## config.mk

```make
export PLATFORM = ihp-sg13g2
export DESIGN_NAME = tap_imem_loader
export DESIGN_NICKNAME = d
export VERILOG_FILES = /design/src/rtl/tap_imem_loader.sv
export SDC_FILE = /design/constraint.sdc
export NUM_CORES = 1
export LEC_CHECK = 0
export ABC_AREA = 1
export BUFFER_PORTS_ARGS = -buffer_cell sg13g2_buf_2
export CORE_MARGIN = 18
export CORE_UTILIZATION = 33
export CTS_CLUSTER_DIAMETER = 60
export DETAILED_ROUTE_END_ITERATION = 12
export PLACE_DENSITY_LB_ADDON = 0.05
export SYNTH_ARGS = -nofsm -noshare
export SYNTH_HDL_FRONTEND = slang
export SYNTH_SLANG_ARGS = --single-unit
```

## constraint.sdc

```tcl
create_clock -name tck_i -period 1.05 [get_ports tck_i]
set_input_delay 0.1575 -clock tck_i [delete_from_list [all_inputs] [get_ports tck_i]]
set_output_delay 0.1575 -clock tck_i [all_outputs]
set_load 0.02 [all_outputs]
```

## src/rtl/tap_imem_loader.sv

```systemverilog
// JTAG-side loader for the instruction-memory BRAM. It runs entirely in the TCK domain, shifts in
// an address or a data word, and issues one-cycle writes with an auto-incrementing address.
// Optional running checksum of written words: define TAP_IMEM_CHKSUM_EN.
module tap_imem_loader #(
  parameter int unsigned DATA_W   = 32,
  parameter int unsigned ADDR_W   = 10,
  parameter int unsigned MEMDEPTH = 1024
) (
  input  logic              tck_i,
  input  logic              trst_ni,
  input  logic              sel_addr_i,
  input  logic              sel_data_i,
  input  logic              capture_dr_i,
  input  logic              shift_dr_i,
  input  logic              update_dr_i,
  input  logic              tdi_i,
  output logic              tdo_o,
  output logic [ADDR_W-1:0] loadAddr_o,
  output logic [DATA_W-1:0] loadData_o,
  output logic              wEn_o,
  output logic              overflow_o,
  output logic              err_o
`ifdef TAP_IMEM_CHKSUM_EN
  ,
  output logic [DATA_W-1:0] checksum_o
`endif
);

  localparam int unsigned CNT_W = $clog2(DATA_W + 1);

  localparam logic [0:0] ST_IDLE  = 1'b0;
  localparam logic [0:0] ST_WRITE = 1'b1;

  logic [0:0]        r_state;
  logic [DATA_W-1:0] r_sr;
  logic [CNT_W-1:0]  r_cnt;
  logic [ADDR_W-1:0] r_addr;
  logic [ADDR_W-1:0] r_load_addr;
  logic [DATA_W-1:0] r_load_data;
  logic              r_wen;
  logic              r_ovf;
  logic              r_err;

  logic [0:0]        w_state_nxt;
  logic [DATA_W-1:0] w_sr_nxt;
  logic [CNT_W-1:0]  w_cnt_nxt;
  logic [ADDR_W-1:0] w_addr_nxt;
  logic [ADDR_W-1:0] w_load_addr_nxt;
  logic [DATA_W-1:0] w_load_data_nxt;
  logic              w_wen_nxt;
  logic              w_ovf_nxt;
  logic              w_err_nxt;

  logic              w_dr_active;
  logic [DATA_W-1:0] w_cap_addr;
  logic [DATA_W-1:0] w_cap_data;

`ifdef TAP_IMEM_CHKSUM_EN
  logic [DATA_W-1:0] r_chk;
  logic [DATA_W-1:0] w_chk_nxt;
  assign w_cap_data = r_chk;
  assign checksum_o = r_chk;
`else
  assign w_cap_data = r_load_data;
`endif

  assign w_dr_active = sel_addr_i | sel_data_i;

  // Address-register readback word: status flags in the two top bits
  always_comb begin
    w_cap_addr             = '0;
    w_cap_addr[ADDR_W-1:0] = r_addr;
    w_cap_addr[DATA_W-1]   = r_ovf;
    w_cap_addr[DATA_W-2]   = r_err;
  end

  always_ff @(posedge tck_i or negedge trst_ni) begin
    if (!trst_ni) begin
      r_state     <= ST_IDLE;
      r_sr        <= '0;
      r_cnt       <= '0;
      r_addr      <= '0;
      r_load_addr <= '0;
      r_load_data <= '0;
      r_wen       <= 1'b0;
      r_ovf       <= 1'b0;
      r_err       <= 1'b0;
`ifdef TAP_IMEM_CHKSUM_EN
      r_chk       <= '0;
`endif
    end else begin
      r_state     <= w_state_nxt;
      r_sr        <= w_sr_nxt;
      r_cnt       <= w_cnt_nxt;
      r_addr      <= w_addr_nxt;
      r_load_addr <= w_load_addr_nxt;
      r_load_data <= w_load_data_nxt;
      r_wen       <= w_wen_nxt;
      r_ovf       <= w_ovf_nxt;
      r_err       <= w_err_nxt;
`ifdef TAP_IMEM_CHKSUM_EN
      r_chk       <= w_chk_nxt;
`endif
    end
  end

  // Next state: capture > update > shift; sel_addr wins over sel_data
  always_comb begin
    w_state_nxt     = r_state;
    w_sr_nxt        = r_sr;
    w_cnt_nxt       = r_cnt;
    w_addr_nxt      = r_addr;
    w_load_addr_nxt = r_load_addr;
    w_load_data_nxt = r_load_data;
    w_wen_nxt       = 1'b0;
    w_ovf_nxt       = r_ovf;
    w_err_nxt       = r_err;
`ifdef TAP_IMEM_CHKSUM_EN
    w_chk_nxt       = r_chk;
`endif

    if (w_dr_active) begin
      if (capture_dr_i) begin
        w_sr_nxt  = sel_addr_i ? w_cap_addr : w_cap_data;
        w_cnt_nxt = '0;
      end else if (update_dr_i) begin
        // Updates landing while a write is in flight are dropped
        if (r_state == ST_IDLE) begin
          if (sel_addr_i) begin
            w_addr_nxt = r_sr[DATA_W-1 -: ADDR_W];
            w_ovf_nxt  = 1'b0;
            w_err_nxt  = 1'b0;
`ifdef TAP_IMEM_CHKSUM_EN
            w_chk_nxt  = '0;
`endif
          end else if (r_cnt < CNT_W'(DATA_W)) begin
            w_err_nxt = 1'b1;
          end else if (!r_ovf) begin
            w_state_nxt     = ST_WRITE;
            w_wen_nxt       = 1'b1;
            w_load_addr_nxt = r_addr;
            w_load_data_nxt = r_sr;
          end
        end
      end else if (shift_dr_i) begin
        w_sr_nxt = {tdi_i, r_sr[DATA_W-1:1]};
        if (r_cnt != CNT_W'(DATA_W)) begin
          w_cnt_nxt = r_cnt + CNT_W'(1);
        end
      end
    end

    // Leaving WRITE: advance the address, lock writes once it wraps
    if (r_state == ST_WRITE) begin
      w_state_nxt = ST_IDLE;
      if (r_addr == ADDR_W'(MEMDEPTH - 1)) begin
        w_addr_nxt = '0;
        w_ovf_nxt  = 1'b1;
      end else begin
        w_addr_nxt = r_addr + ADDR_W'(1);
      end
`ifdef TAP_IMEM_CHKSUM_EN
      w_chk_nxt = r_chk + r_load_data;
`endif
    end
  end

  assign tdo_o      = r_sr[0];
  assign loadAddr_o = r_load_addr;
  assign loadData_o = r_load_data;
  assign wEn_o      = r_wen;
  assign overflow_o = r_ovf;
  assign err_o      = r_err;

endmodule

```

==> metrics.md, run 1 <==
| Metric | Value |
|---|---|
| Starting Density | 34.0% |
| Pwr Total | between 9 and 10 mW |
| Worst stage delay on the critical path | 0.19 ns |
| N_taps | 0 |
| Top sig layer | Metal4 |
| Detailed Place HPWL | between 10 and 15 mm |
| CP max stage cell | dfrbpq_1 |
| Largest net degree at the start of global routing | 17 |
| Fmax | 0.982 GHz |
| Htree depth | 4 |
| Switch Pwr | 1.62 mW |
| Critical path depth in cells | 9 |
| CP max FO | 3 |
| R2R cell count | 9 |
| Avg WL per Cell | roughly 27 um |
| Die height | 188 um |
| Period utilisation layout | a little over nine tenths |
| Final setup fails | 0 |
| # DRC | 0 |
| Crit path time final | between 1 and 1.5 ns |
| RePlAce Congestion | about 0.49 |
| R2R Path End | r_addr[8]$_DFFE_PN0P_ |
| Worst reg2reg setup slack | 0.03 ns |
| Power Dens Cells | between 900 and 1000 mW/mm^2 |
| Worst vdd ir | between 10 and 15 mV |
| Synth top area share | 60.1% |
| Slew HR | between 90% and 100% |
| Worst-path clk slew | about 0.030 ns |
| Combinational cell fraction of total power | roughly 7.0% |
| Vias in the first global route | 3,764 |
| Core Util, Final | between 40% and 50% |
| Dominant synthesized flop cell | dfrbpq_1 |
| Pins Over Slew Limit | 0 |
| Net Count, Synth | ~440 |
| Max Cap Viol | 0 |
| Top post-synthesis cells by count | 93 x dfrbpq_1, 55 x a21oi_1, 55 x nand2_1 |
| TritonCTS Buffers | 17 |
| Clk network pwr share | between 30 and 40% |
| Via-to-Cell Ratio | 6.06 |
| Failing checks | max-fanout violations |
| Setup CP Type | flop to flop |
| Metal3 WL | around 7.5 mm |
| FF-to-FF Start | r_addr[0]$_DFFE_PN0P_ |
| Mapped Area | about 0.0076 mm^2 |
| Post-route ant nets | 0 |
| CTS tree | built |
| DIE WIDTH | between 150 and 200 um |
| GRT Total Usage | roughly 6.1% |
| Metal4 WL post-DR | 47 um |
| Non-Filler Cell Area, Final | 0.00949 mm^2 |
| CP required | about 1.2 ns |
| Clock latency at the later pin of the worst-skew pair | ~0.30 ns |
| Placement Cell Area | between 0.008 and 0.009 mm^2 |
| Gate Count Post-Synth | 435 |
| Fillers | about 1,400 |
| Least-Margin Pin Slew | 0.228 ns |
| Vias | around 3,500 |
| N_diodes | 0 |
| PortBufs | 53 |
| Die area | 0.0352 mm^2 |
| Sequential area share after synthesis | 60.1% |
| IO Pins | 54 |
| Clock Root Buffer | buf_8 |
| CP Data Arrival Time | 1.20 ns |
| Metal2 WL | 8.00 mm |
| DRT Wirelength | 15.6 mm |
| DRT iter0 DRCs | 140 |
| Critical-path cell list | nand2_2 -> nor3_2 -> nand3_1 -> buf_4 -> nor3_2 -> buf_1 -> nand3_1 -> and2_1 -> nand2_1 |
| Worst-case clock buffer depth | 2 |
| Global-route wire length before repair | between 20 and 25 mm |
| RSZ-0062 raised after global routing | yes |
| Max-fanout violation count | 1 |
| End point of the critical path | r_addr[8]$_DFFE_PN0P_ |
| Area Overhead vs Synth | 25.2% |
| Critical Path Start Type | flop |
| FF+latch count, synth | 93 |
| DRT Pass-1 Iters | 6 |
| Hold Path Class | input port to flop |
| Status | finished, violations left |
| Avg Cell Area, Syn | about 17 um^2 |
| Share of layout cells above drive strength 1 | between 20% and 30% |
| Netlist cell types | 25 |
| Row cnt | 39 |
| Clock sink count | 93 |
| Initial antenna violation count | 0 |
| Crit. End Element | flop |
| Internal power | ~7.7 mW |
| Top delay family on crit path | simple AND/OR/NAND/NOR gates |
| Cell taking the most area after synthesis | dfrbpq_1 |
| Synth warn | 1 |
| Leakage Power | about 850 nW |
| Clk_skew | 0.00280 ns |
| Sw Ratio | 17.5% |
| Final hold vios | 0 |
| Buf/Inv on CP | 2 |
| Seq pwr share | a little under three fifths |
| Layout net count | approximately 580 |
| Top cells by area, synth | dfrbpq_1 60%, a21oi_1 6.6%, o21ai_1 6.0% |
| Global route overflow | 0 |
| Core area | 0.0223 mm^2 |
| Count leader, synth | dfrbpq_1 |
| CP Launch Point | r_addr[0]$_DFFE_PN0P_ |
==> tightest hold or removal path, delay by kind of cell <==
family	cells	cell delay (ns)
AOI/OAI and AO/OA	2	0.12
buffers and inverters	1	0.06
==> placed cells by master, fill, tap and decap left out, types with 3 or more instances in the layout <==
master and instances:
o21ai_1 50, dfrbpq_1 91, nand2_1 53, nand2_2 4
nand3_1 12, inv_2 3, mux2_1 15, nor3_2 3
buf_4 10, buf_8 8, nor2_2 3, buf_1 58
buf_16 16, a22oi_1 36, nor2_1 27, a21oi_1 54
inv_1 49, buf_2 68
==> repair_timing <==
action,in CTS,in global routing
gates resized for setup,0,11
setup endpoints to repair,0,18
hold buffers,0,0
setup buffers,0,2
==> power groups by stage <==
stage / clock network [mW] / registers, mW / logic [mW]
after floorplan: 0 / 5.27 / 0.353
after global placement: 0 / 5.31 / 0.648
after detailed placement: 0 / 5.31 / 0.649
after CTS: 3.42 / 5.27 / 0.653
after global routing: 3.56 / 5.29 / 0.743
final: 3.38 / 5.27 / 0.654
==> worst min path at each step <==
stage | end | slack, ns | from | depth (start not counted)
after floorplan | err_o$_DFFE_PN0P_ | 0.25 | trst_ni | 0
after global placement | loadAddr_o[1]$_DFFE_PN0P_ | 0.28 | loadAddr_o[1]$_DFFE_PN0P_ | 2
after detailed placement | loadAddr_o[9]$_DFFE_PN0P_ | 0.28 | loadAddr_o[9]$_DFFE_PN0P_ | 2
after CTS | r_sr[31]$_DFFE_PN0P_ | 0.05 | tdi_i | 3
after global routing | r_sr[31]$_DFFE_PN0P_ | 0.09 | tdi_i | 3
final | r_sr[31]$_DFFE_PN0P_ | 0.07 | tdi_i | 3
==> flip-flops by register name, indices dropped and copies added, names as in the netlist <==
| name | flops |
|---|---|
| r_cnt | 6 |
| r_state | 1 |
| loadData_o | 32 |
| loadAddr_o | 10 |
| r_addr | 10 |
| r_sr | 32 |
| overflow_o | 1 |
| err_o | 1 |
==> metal layers <==
layer   GRT usage (%)  vias up
Metal4              0        0
Metal3           10.8       14
Metal5              0        -
Metal2           14.0     1618
Metal1              -     1836
==> metrics by stage <==
step / hold slack [ns] / TNS [ns] / setup slack (ns) / std cells
2_1_floorplan: 0.255 / 0 / 0.0769 / 435
3_3_place_gp: 0.278 / -0.424 / -0.0394 / 550
3_5_place_dp: 0.283 / -0.551 / -0.0449 / 550
4_1_cts: 0.0499 / 0 / 0.0158 / 570
5_1_grt: 0.0933 / -0.196 / -0.0613 / 572
6_report: 0.0742 / 0 / 0.0315 / 572
==> final cells by class <==
| type | instances | area, um^2 | share of cell area [%] |
|---|---|---|---|
| Multi-Input combinational cell | 266 | 2530 | 26.7 |
| Timing Repair Buffer | 143 | 1350 | 14.2 |
| Sequential cell | 93 | 4560 | 48.0 |
| Inverter | 50 | 283 | 2.98 |
| Clock buffer | 17 | 749 | 7.90 |
| Clock inverter | 3 | 16.3 | 0.172 |
==> kinds of logic after synthesis <==
logic type / share of synthesized area [%]
and+or+nand+nor: 11.5
DFF: 60.1
muxes: 3.59
buffers and inverters: 6.85
AOI/OAI and AO/OA: 17.9
No activity file was read; power rests on OpenSTA's default activity.
==> inputs of run 2 (changes only) <==
--- a/config.mk
+++ b/config.mk
@@ -5,8 +5,9 @@
 export SDC_FILE = /design/constraint.sdc
 export NUM_CORES = 1
 export LEC_CHECK = 0
-export ABC_AREA = 1
+export ABC_AREA = 0
 export BUFFER_PORTS_ARGS = -buffer_cell sg13g2_buf_2
+export CAP_MARGIN = 20
 export CORE_MARGIN = 18
 export CORE_UTILIZATION = 33
 export CTS_CLUSTER_DIAMETER = 60
==> run 2 against run 1 <==
  * The flow still finishes with violations (max-fanout violations)
  * Largest power group unchanged
  * Cell count fell by 8.7%
  * Hold slack better by 0.0088 ns
  * Critical path type unchanged
  * Synthesized cell count decreased by 9.7%
  * Critical endpoint is now loadData_o[13]$_DFFE_PN0P_
  * Sequential cell count stayed put
  * Die area rose by 3.7%
  * Non-clock buffer count decreased by 7
  * Utilization is 1.9 points lower
  * Combinational power rose by 130%
  * Register-to-register slack better by 0.02 ns
  * Critical path depth shrank 3
  * Power is 19% higher
==> metrics.md, run 2 <==
| Metric | Value |
|---|---|
| Status | finished, violations left |
| Failing checks | max-fanout violations |
| Core Util, Final | 40.7% (-1.9 points) |
| Synth warn | 1 (unchanged) |
| Metal4 WL post-DR | 251 um (+430%) |
| Setup WS pre-CTS | -0.144 ns (-0.0993 ns) |
| Area Overhead vs Synth | 20.1% |
| FF+latch count, synth | 93 (unchanged) |
| Clock sink count | 93 (unchanged) |
| Dominant synthesized flop cell | dfrbpq_1 |
| Avg Cell Area, Syn | 20.2 um^2 (+16%) |
| CP required | 1.23 ns (about the same) |
| RePlAce Congestion | 0.481 (-2.0%) |
| Clk network pwr share | 30.5% (-5.8 points) |
| Via-to-Cell Ratio | 6.31 (+4.0%) |
| Hold buffers post-CTS | 0 (unchanged) |
| Buf/Inv on CP | 3 (+1) |
| N_taps | 0 (unchanged) |
| Sequential area share after synthesis | 57.5% (-2.6 points) |
| Gate Count Post-Synth | 393 (-9.7%) |
| CP max FO | 8 (+5) |
| Leakage Power | 926 nW (+8.7%) |
| Slew HR | 91.6% (+0.69 points) |
| Core area | 0.0234 mm^2 (+4.8%) |
| Layout net count | 529 (-8.6%) |
| Period utilisation layout | 95.4% (-1.6 points) |
| Top cells by area, synth | dfrbpq_1 57%, mux2_1 11%, o21ai_1 5.0% |
| Area of the multi-input gates | 0.00279 mm^2 (+10%) |
| Share of layout cells above drive strength 1 | 19.5% (-1.4 points) |
| Setup WS post-layout | 0.0480 ns (+0.0165 ns) |
| CP Data Arrival Time | 1.18 ns (-0.02 ns) |
| Net Count, Synth | 401 (-9.5%) |
| DRT Pass-1 Iters | 4 (-2) |
| N_diodes | 0 (unchanged) |
| Power Dens Cells | 1160 mW/mm^2 (+19%) |
| GRT Total Usage | 5.94% (-0.20 points) |
| Final hold vios | 0 (unchanged) |
| Vias | 3,292 (-5.1%) |
| Htree depth | 4 (unchanged) |
| Vias in the first global route | 3,542 (-5.9%) |
| Hold Path Class | input port to flop |
| Commonest cells after routing, fill and taps aside | 92 x dfrbpq_1, 64 x buf_2, 57 x buf_1 |
| Worst stage delay on the critical path | 0.19 ns (about the same) |
| Clock Root Buffer | buf_8 |
| Top delay family on crit path | buffers and inverters |
| Clk_skew | 0.00333 ns (+0.000536 ns) |
| Netlist cell types | 30 (+20%) |
| Top post-synthesis cells by count | 93 x dfrbpq_1, 49 x mux2_1, 47 x nand2_1 |
| Internal power | 8.81 mW (+15%) |
| Seq pwr share | 55.7% (-1.0 points) |
| Global-route wire length before repair | 24.1 mm (-1.2%) |
| Most common cell after layout, fill and taps aside | dfrbpq_1 |
| Die area | 0.0365 mm^2 (+3.7%) |
| Critical-path cell list | inv_1 -> nor3_2 -> nand3_1 -> buf_4 -> buf_1 -> mux2_1 |
| Fillers | 1,440 (+3.3%) |
| Max Cap Viol | 0 (unchanged) |
| TritonCTS Buffers | 17 (unchanged) |
| Worst vdd ir | 20.4 mV (+84%) |
| Fmax | 0.998 GHz (+1.6%) |
| Setup CP Type | flop to flop |
| Final setup fails | 0 (unchanged) |
| PortBufs | 53 (unchanged) |
| DIE WIDTH | 191 um (+1.8%) |
| Metal2 WL | 8.17 mm (+2.2%) |
| Worst-case clock buffer depth | 2 (unchanged) |
| Post-route ant nets | 0 (unchanged) |
| CP max stage cell | dfrbpq_1 |
| Largest net degree at the start of global routing | 17 (unchanged) |
| Cell taking the most area after synthesis | dfrbpq_1 |
| Pins Over Slew Limit | 0 (unchanged) |
| Global route overflow | 0 (unchanged) |
| Pwr Total | 11.1 mW (+19%) |
| Synth top area share | 57.5% (-2.6 points) |
| Crit. End Element | flop |
| Count leader, synth | dfrbpq_1 |
| Worst-path clk slew | 0.03 ns (about the same) |
| DRT Wirelength | 15.3 mm (-1.7%) |
| Max-fanout violation count | 1 (unchanged) |
| Die height | 191 um (+1.8%) |
| Combinational cell fraction of total power | 13.8% (+6.8 points) |
| Row cnt | 40 (+2.6%) |
| Clock latency at the later pin of the worst-skew pair | 0.30 ns (about the same) |
| DRT iter0 DRCs | 114 (-19%) |
| Detailed Place HPWL | 11.7 mm (-3.5%) |
| Avg WL per Cell | 29.4 um (+7.7%) |
| Critical Path Start Type | flop |
| Initial antenna violation count | 0 (unchanged) |
| # DRC | 0 (unchanged) |
| Sw Ratio | 20.4% (+2.9 points) |
| Metal3 WL | 6.91 mm (-8.5%) |
| Flip-flop and latch area | 0.00456 mm^2 (about the same) |
| Post-CTS setup buffer count | 0 (unchanged) |
| Mapped Area | 0.00793 mm^2 (+4.5%) |
| IO Pins | 54 (unchanged) |
| Crit path time final | 1.00 ns (-0.0165 ns) |
| Hold slack | 0.0830 ns (+0.00876 ns) |
| Least-Margin Pin Slew | 0.211 ns (-0.0172 ns) |
| Switch Pwr | 2.25 mW (+39%) |
| CTS tree | built |
| Starting Density | 33.9% (-0.096 points) |
-- run 2: cell types whose count changed after synthesis, moves of 7 or more --
cell      change
nand3_1       +7
inv_1        -32
mux2_1       +34
buf_2         -8
nor2_1       -15
nand2_1       -8
a21oi_1      -38
nand2b_1      +8
a22oi_1      -12
-- run 2: kinds of logic (layout without fill, tap and decap cells) --
group,count (synthesis),count (layout),synth area share (%)
simple gates,117,117,12.7
flops,93,93,57.5
compound gates,90,90,11.2
mux,49,49,11.2
buf+inv,44,173,7.42
-- run 2: final timing paths --
check,slack (ns),start,cells past startpoint,endpoint
setup / recovery,0.05,r_cnt[5]$_DFFE_PN0P_,6,loadData_o[13]$_DFFE_PN0P_
hold / removal,0.08,sel_data_i,3,err_o$_DFFE_PN0P_
setup reg to reg,0.05,r_cnt[5]$_DFFE_PN0P_,6,loadData_o[13]$_DFFE_PN0P_
hold reg to reg,0.30,r_sr[12]$_DFFE_PN0P_,2,r_sr[12]$_DFFE_PN0P_
max in group asynchronous,0.56,trst_ni,3,r_sr[25]$_DFFE_PN0P_
min in group asynchronous,0.14,trst_ni,1,r_sr[10]$_DFFE_PN0P_
-- run 2: layout make-up --
| type | instances | area share (%) |
|---|---|---|
| flip-flops and latches | 93 | 47.9 |
| multi-input cells | 256 | 29.3 |
| repair buffers | 136 | 13.7 |
| clock buffers | 17 | 7.88 |
| inverters | 17 | 1.05 |
| clock inverters | 3 | 0.172 |
-- run 2: power by group through the flow --
| stage | clock, mW | combinational [mW] | sequential, mW |
|---|---|---|---|
| CTS | 3.44 | 1.56 | 6.18 |
| finish | 3.37 | 1.53 | 6.16 |
| floorplan | 0 | 0.707 | 6.34 |
| global route | 3.58 | 1.69 | 6.25 |
| global placement | 0 | 1.56 | 6.22 |
| detailed placement | 0 | 1.55 | 6.23 |
-- run 2: routing by layer --
layer   track usage [%]  share of wire [%]  up-vias
Metal1                -                  -     1728
Metal2             14.6                 53     1519
Metal3             9.71                 45       45
Metal4                0                1.6        0
Metal5                0                  0        -
-- run 2: what timing repair did --
action                     CTS  global route
pin swaps                    0             1
gates cloned                 0             0
resized for setup            2             4
setup endpoints to repair    8            19
hold endpoints to repair     0             0
-- run 2: through the flow --
step | cells | setup TNS (ns) | cell area [um^2]
2_1_floorplan | 393 | 0 | 7930
3_3_place_gp | 501 | -0.00518 | 8710
3_5_place_dp | 502 | -1.30 | 8720
4_1_cts | 522 | 0 | 9490
5_1_grt | 522 | -0.0197 | 9510
6_report | 522 | 0 | 9510
-- run 2: worst min-delay path: stages --
cell	delay, ns
buf_2	0.08
nand3_1	0.04
a21oi_1	0.07
==> inputs of run 3 (changes only) <==
==> constraint.sdc (replaced) <==
create_clock -name tck_i -period 0.9 [get_ports tck_i]
set_input_delay 0.135 -clock tck_i [delete_from_list [all_inputs] [get_ports tck_i]]
set_output_delay 0.135 -clock tck_i [all_outputs]
set_load 0.02 [all_outputs]
==> run 3 against run 2 <==
  * The flow finishes with violations (max-fanout violations, negative setup slack)
  * Count of clock-buffer cells in the layout up 12
  * First-iteration DRC count grew 5.3%
  * Cell count up 6.3%
  * Combinational power increased by 27%
  * Global-route usage hardly changed
  * Wire length increased by 1.1%
  * Worst setup slack lost 0.088 ns
  * Sequential share of layout area down 2.9 points
  * Critical path depth is 2 lower
  * Power increased by 20%
  * Register-to-register slack worse by 0.08 ns
  * Via count increased by 0.49%
==> metrics.md, run 3 (synthesized netlist as in run 2, its figures left out) <==
| Metric | Value |
|---|---|
| Status | finished, violations left |
| Failing checks | max-fanout violations, negative setup slack |
| Sw Ratio | 20.3% (about the same) |
| Starting Density | 33.9% (unchanged) |
| Depth of the worst hold-timing path | 4 (+1) |
| Worst vdd ir | 33.1 mV (+62%) |
| Hold buffers post-CTS | 0 (unchanged) |
| Seq pwr share | 54.1% (-1.6 points) |
| Final hold vios | 0 (unchanged) |
| N_taps | 0 (unchanged) |
| Global route overflow | 0 (unchanged) |
| Clock sink count | 93 (unchanged) |
| Share of layout cells above drive strength 1 | 24.9% (+5.3 points) |
| Buf/Inv on CP | 4 (+1) |
| FF-to-FF Start | r_state$_DFF_PN0_ |
| CP required | 0.76 ns (-0.47 ns) |
| TritonCTS Buffers | 17 (unchanged) |
| Least-Margin Pin Slew | 0.225 ns (+0.0135 ns) |
| Die height | 191 um (unchanged) |
| Leakage Power | 899 nW (-2.9%) |
| CP max stage cell | dfrbpq_2 |
| End point of the worst hold path | r_sr[31]$_DFFE_PN0P_ |
| Largest net degree at the start of global routing | 17 (unchanged) |
| Htree depth | 4 (unchanged) |
| N_diodes | 0 (unchanged) |
| Placed cell count | 515 (+2.6%) |
| Top delay family on crit path | buffers and inverters |
| Row cnt | 40 (unchanged) |
| Final setup fails | 43 (+43) |
| RePlAce Congestion | 0.473 (-1.8%) |
| Worst reg2reg setup slack | -0.03 ns (-0.08 ns) |
| Slew HR | 91.0% (-0.54 points) |
| Power Dens Cells | 1300 mW/mm^2 (+12%) |
| Global-route wire length before repair | 24.2 mm (+0.24%) |
| Setup WS post-layout | -0.0401 ns (-0.0881 ns) |
| Combinational cell fraction of total power | 14.7% (+0.9 points) |
| Core Util, Final | 43.4% (+2.7 points) |
| DRT Pass-1 Iters | 4 (unchanged) |
| Setup CP Type | flop to output port |
| GRT Total Usage | 5.91% (-0.027 points) |
| Internal power | 10.5 mW (+20%) |
| Fin cells | 555 (+6.3%) |
| Clock latency at the later pin of the worst-skew pair | 0.30 ns (about the same) |
| Critical-path cell list | buf_1 -> buf_8 -> buf_8 -> buf_8 |
| Worst-case clock buffer depth | 2 (unchanged) |
| DIE WIDTH | 191 um (unchanged) |
| DRT iter0 DRCs | 120 (+5.3%) |
| Core area | 0.0234 mm^2 (unchanged) |
| R2R cell count | 6 (unchanged) |
| CP Data Arrival Time | 0.81 ns (-0.37 ns) |
| Crit path top cell by count | buf_8 |
| Commonest cells after routing, fill and taps aside | 90 x dfrbpq_1, 70 x buf_2, 60 x buf_1 |
| Pins Over Slew Limit | 0 (unchanged) |
| Worst stage delay on the critical path | 0.19 ns (about the same) |
| DRT Wirelength | 15.5 mm (+1.1%) |
| Avg WL per Cell | 27.9 um (-4.9%) |
| CP max FO | 8 (unchanged) |
| Non-Filler Cell Area, Final | 0.0101 mm^2 (+6.6%) |
| Max-fanout violation count | 1 (unchanged) |
| # DRC | 0 (unchanged) |
| Initial antenna violation count | 0 (unchanged) |
| Post-route ant nets | 0 (unchanged) |
| Die area | 0.0365 mm^2 (unchanged) |
| Hold Path Class | input port to flop |
| CTS tree | built |
| Crit path time final | 0.940 ns |
| R2R Path End | loadData_o[24]$_DFFE_PN0P_ |
| Area Overhead vs Synth | 28.0% |
| PortBufs | 53 (unchanged) |
| Vias in the first global route | 3,603 (+1.7%) |
| Period utilisation layout | 104% |
| RSZ-0062 raised after global routing | yes |
| Fmax | roughly 1.1 GHz |
| Detailed Place HPWL | 11.9 mm (+1.9%) |
| Via-to-Cell Ratio | 5.96 (-5.5%) |
| Clock Root Buffer | buf_8 |
| Switch Pwr | 2.69 mW (+20%) |
| IO Pins | 54 (unchanged) |
| Vias | 3,308 (+0.49%) |
| Worst-path clk slew | 0.03 ns (about the same) |
| Max Cap Viol | 0 (unchanged) |
| Layout net count | 550 (+4.0%) |
| Critical Path Start Type | flop |
| Fillers | 1,404 (-2.5%) |
| Most common cell after layout, fill and taps aside | dfrbpq_1 |
| Clk network pwr share | 31.1% (+0.6 points) |
| Hold Crit Start | tdi_i |
| Crit. End Element | output port |
| Pwr Total | 13.2 mW (+20%) |
| Placement Cell Area | 0.00910 mm^2 (+4.3%) |
| Clk_skew | 0.00470 ns (+0.00136 ns) |
[run 3: cell count changes in the layout (fill, tap and decap cells not counted), sizes merged]
cell / previous run / this run
buf: 153 / 186
[run 3: final cells by class]
type	instances	area [um^2]	area share, %
repair buffers	157	1820	17.9
flip-flops and latches	93	4560	45.0
clock inverters	3	16.3	0.161
clock buffers	29	836	8.24
inverters	17	99.8	0.984
multi-input cells	256	2820	27.8
[run 3: tightest hold or removal path: stages]
cell and delay (ns):
buf_2 0.05, nor2_1 0.03, a21oi_1 0.04, mux2_1 0.09
[run 3: through the flow]
stage          setup slack, ns  hold slack [ns]  TNS (ns)
2_1_floorplan          -0.0850            0.232     -3.33
3_3_place_gp            -0.171            0.286     -5.95
3_5_place_dp            -0.139            0.286     -6.06
4_1_cts                -0.0556           0.0934     -1.71
5_1_grt                 -0.117            0.101     -4.73
6_report               -0.0401            0.107    -0.766
[run 3: timing repair]
item,CTS,global route
gates resized for setup,12,12
endpoints found under the setup margin,44,52
pin swaps,2,6
setup buffers,2,6
[run 3: layer usage]
layer   track usage [%]  up-vias  wire length (um)
Metal1                -     1788                 -
Metal2             13.9     1498              8300
Metal3             10.1       22              7090
Metal4                0        0               105
Metal5                0        -                 0
[run 3: power by group through the flow]
stage / sequential, mW / combinational, mW / clock [mW]
2_1_floorplan: 7.39 / 0.827 / 0
3_3_place_gp: 7.24 / 1.92 / 0
3_5_place_dp: 7.24 / 1.93 / 0
4_1_cts: 7.18 / 1.96 / 4.21
5_1_grt: 7.27 / 2.14 / 4.37
6_report: 7.17 / 1.95 / 4.12
[run 3: worst max-delay path by stage]
stage | slack [ns] | end | from | depth (start not counted)
global route | -0.12 | loadData_o[28]$_DFFE_PN0P_ | r_state$_DFF_PN0_ | 6
global placement | -0.17 | r_addr[9]$_DFFE_PN0P_ | sel_addr_i | 7
detailed placement | -0.14 | r_addr[9]$_DFFE_PN0P_ | sel_addr_i | 7
CTS | -0.06 | loadData_o[30]$_DFFE_PN0P_ | r_state$_DFF_PN0_ | 6
floorplan | -0.09 | loadData_o[11]$_DFFE_PN0P_ | r_state$_DFF_PN0_ | 7
finish | -0.04 | wEn_o | r_state$_DFF_PN0_ | 4
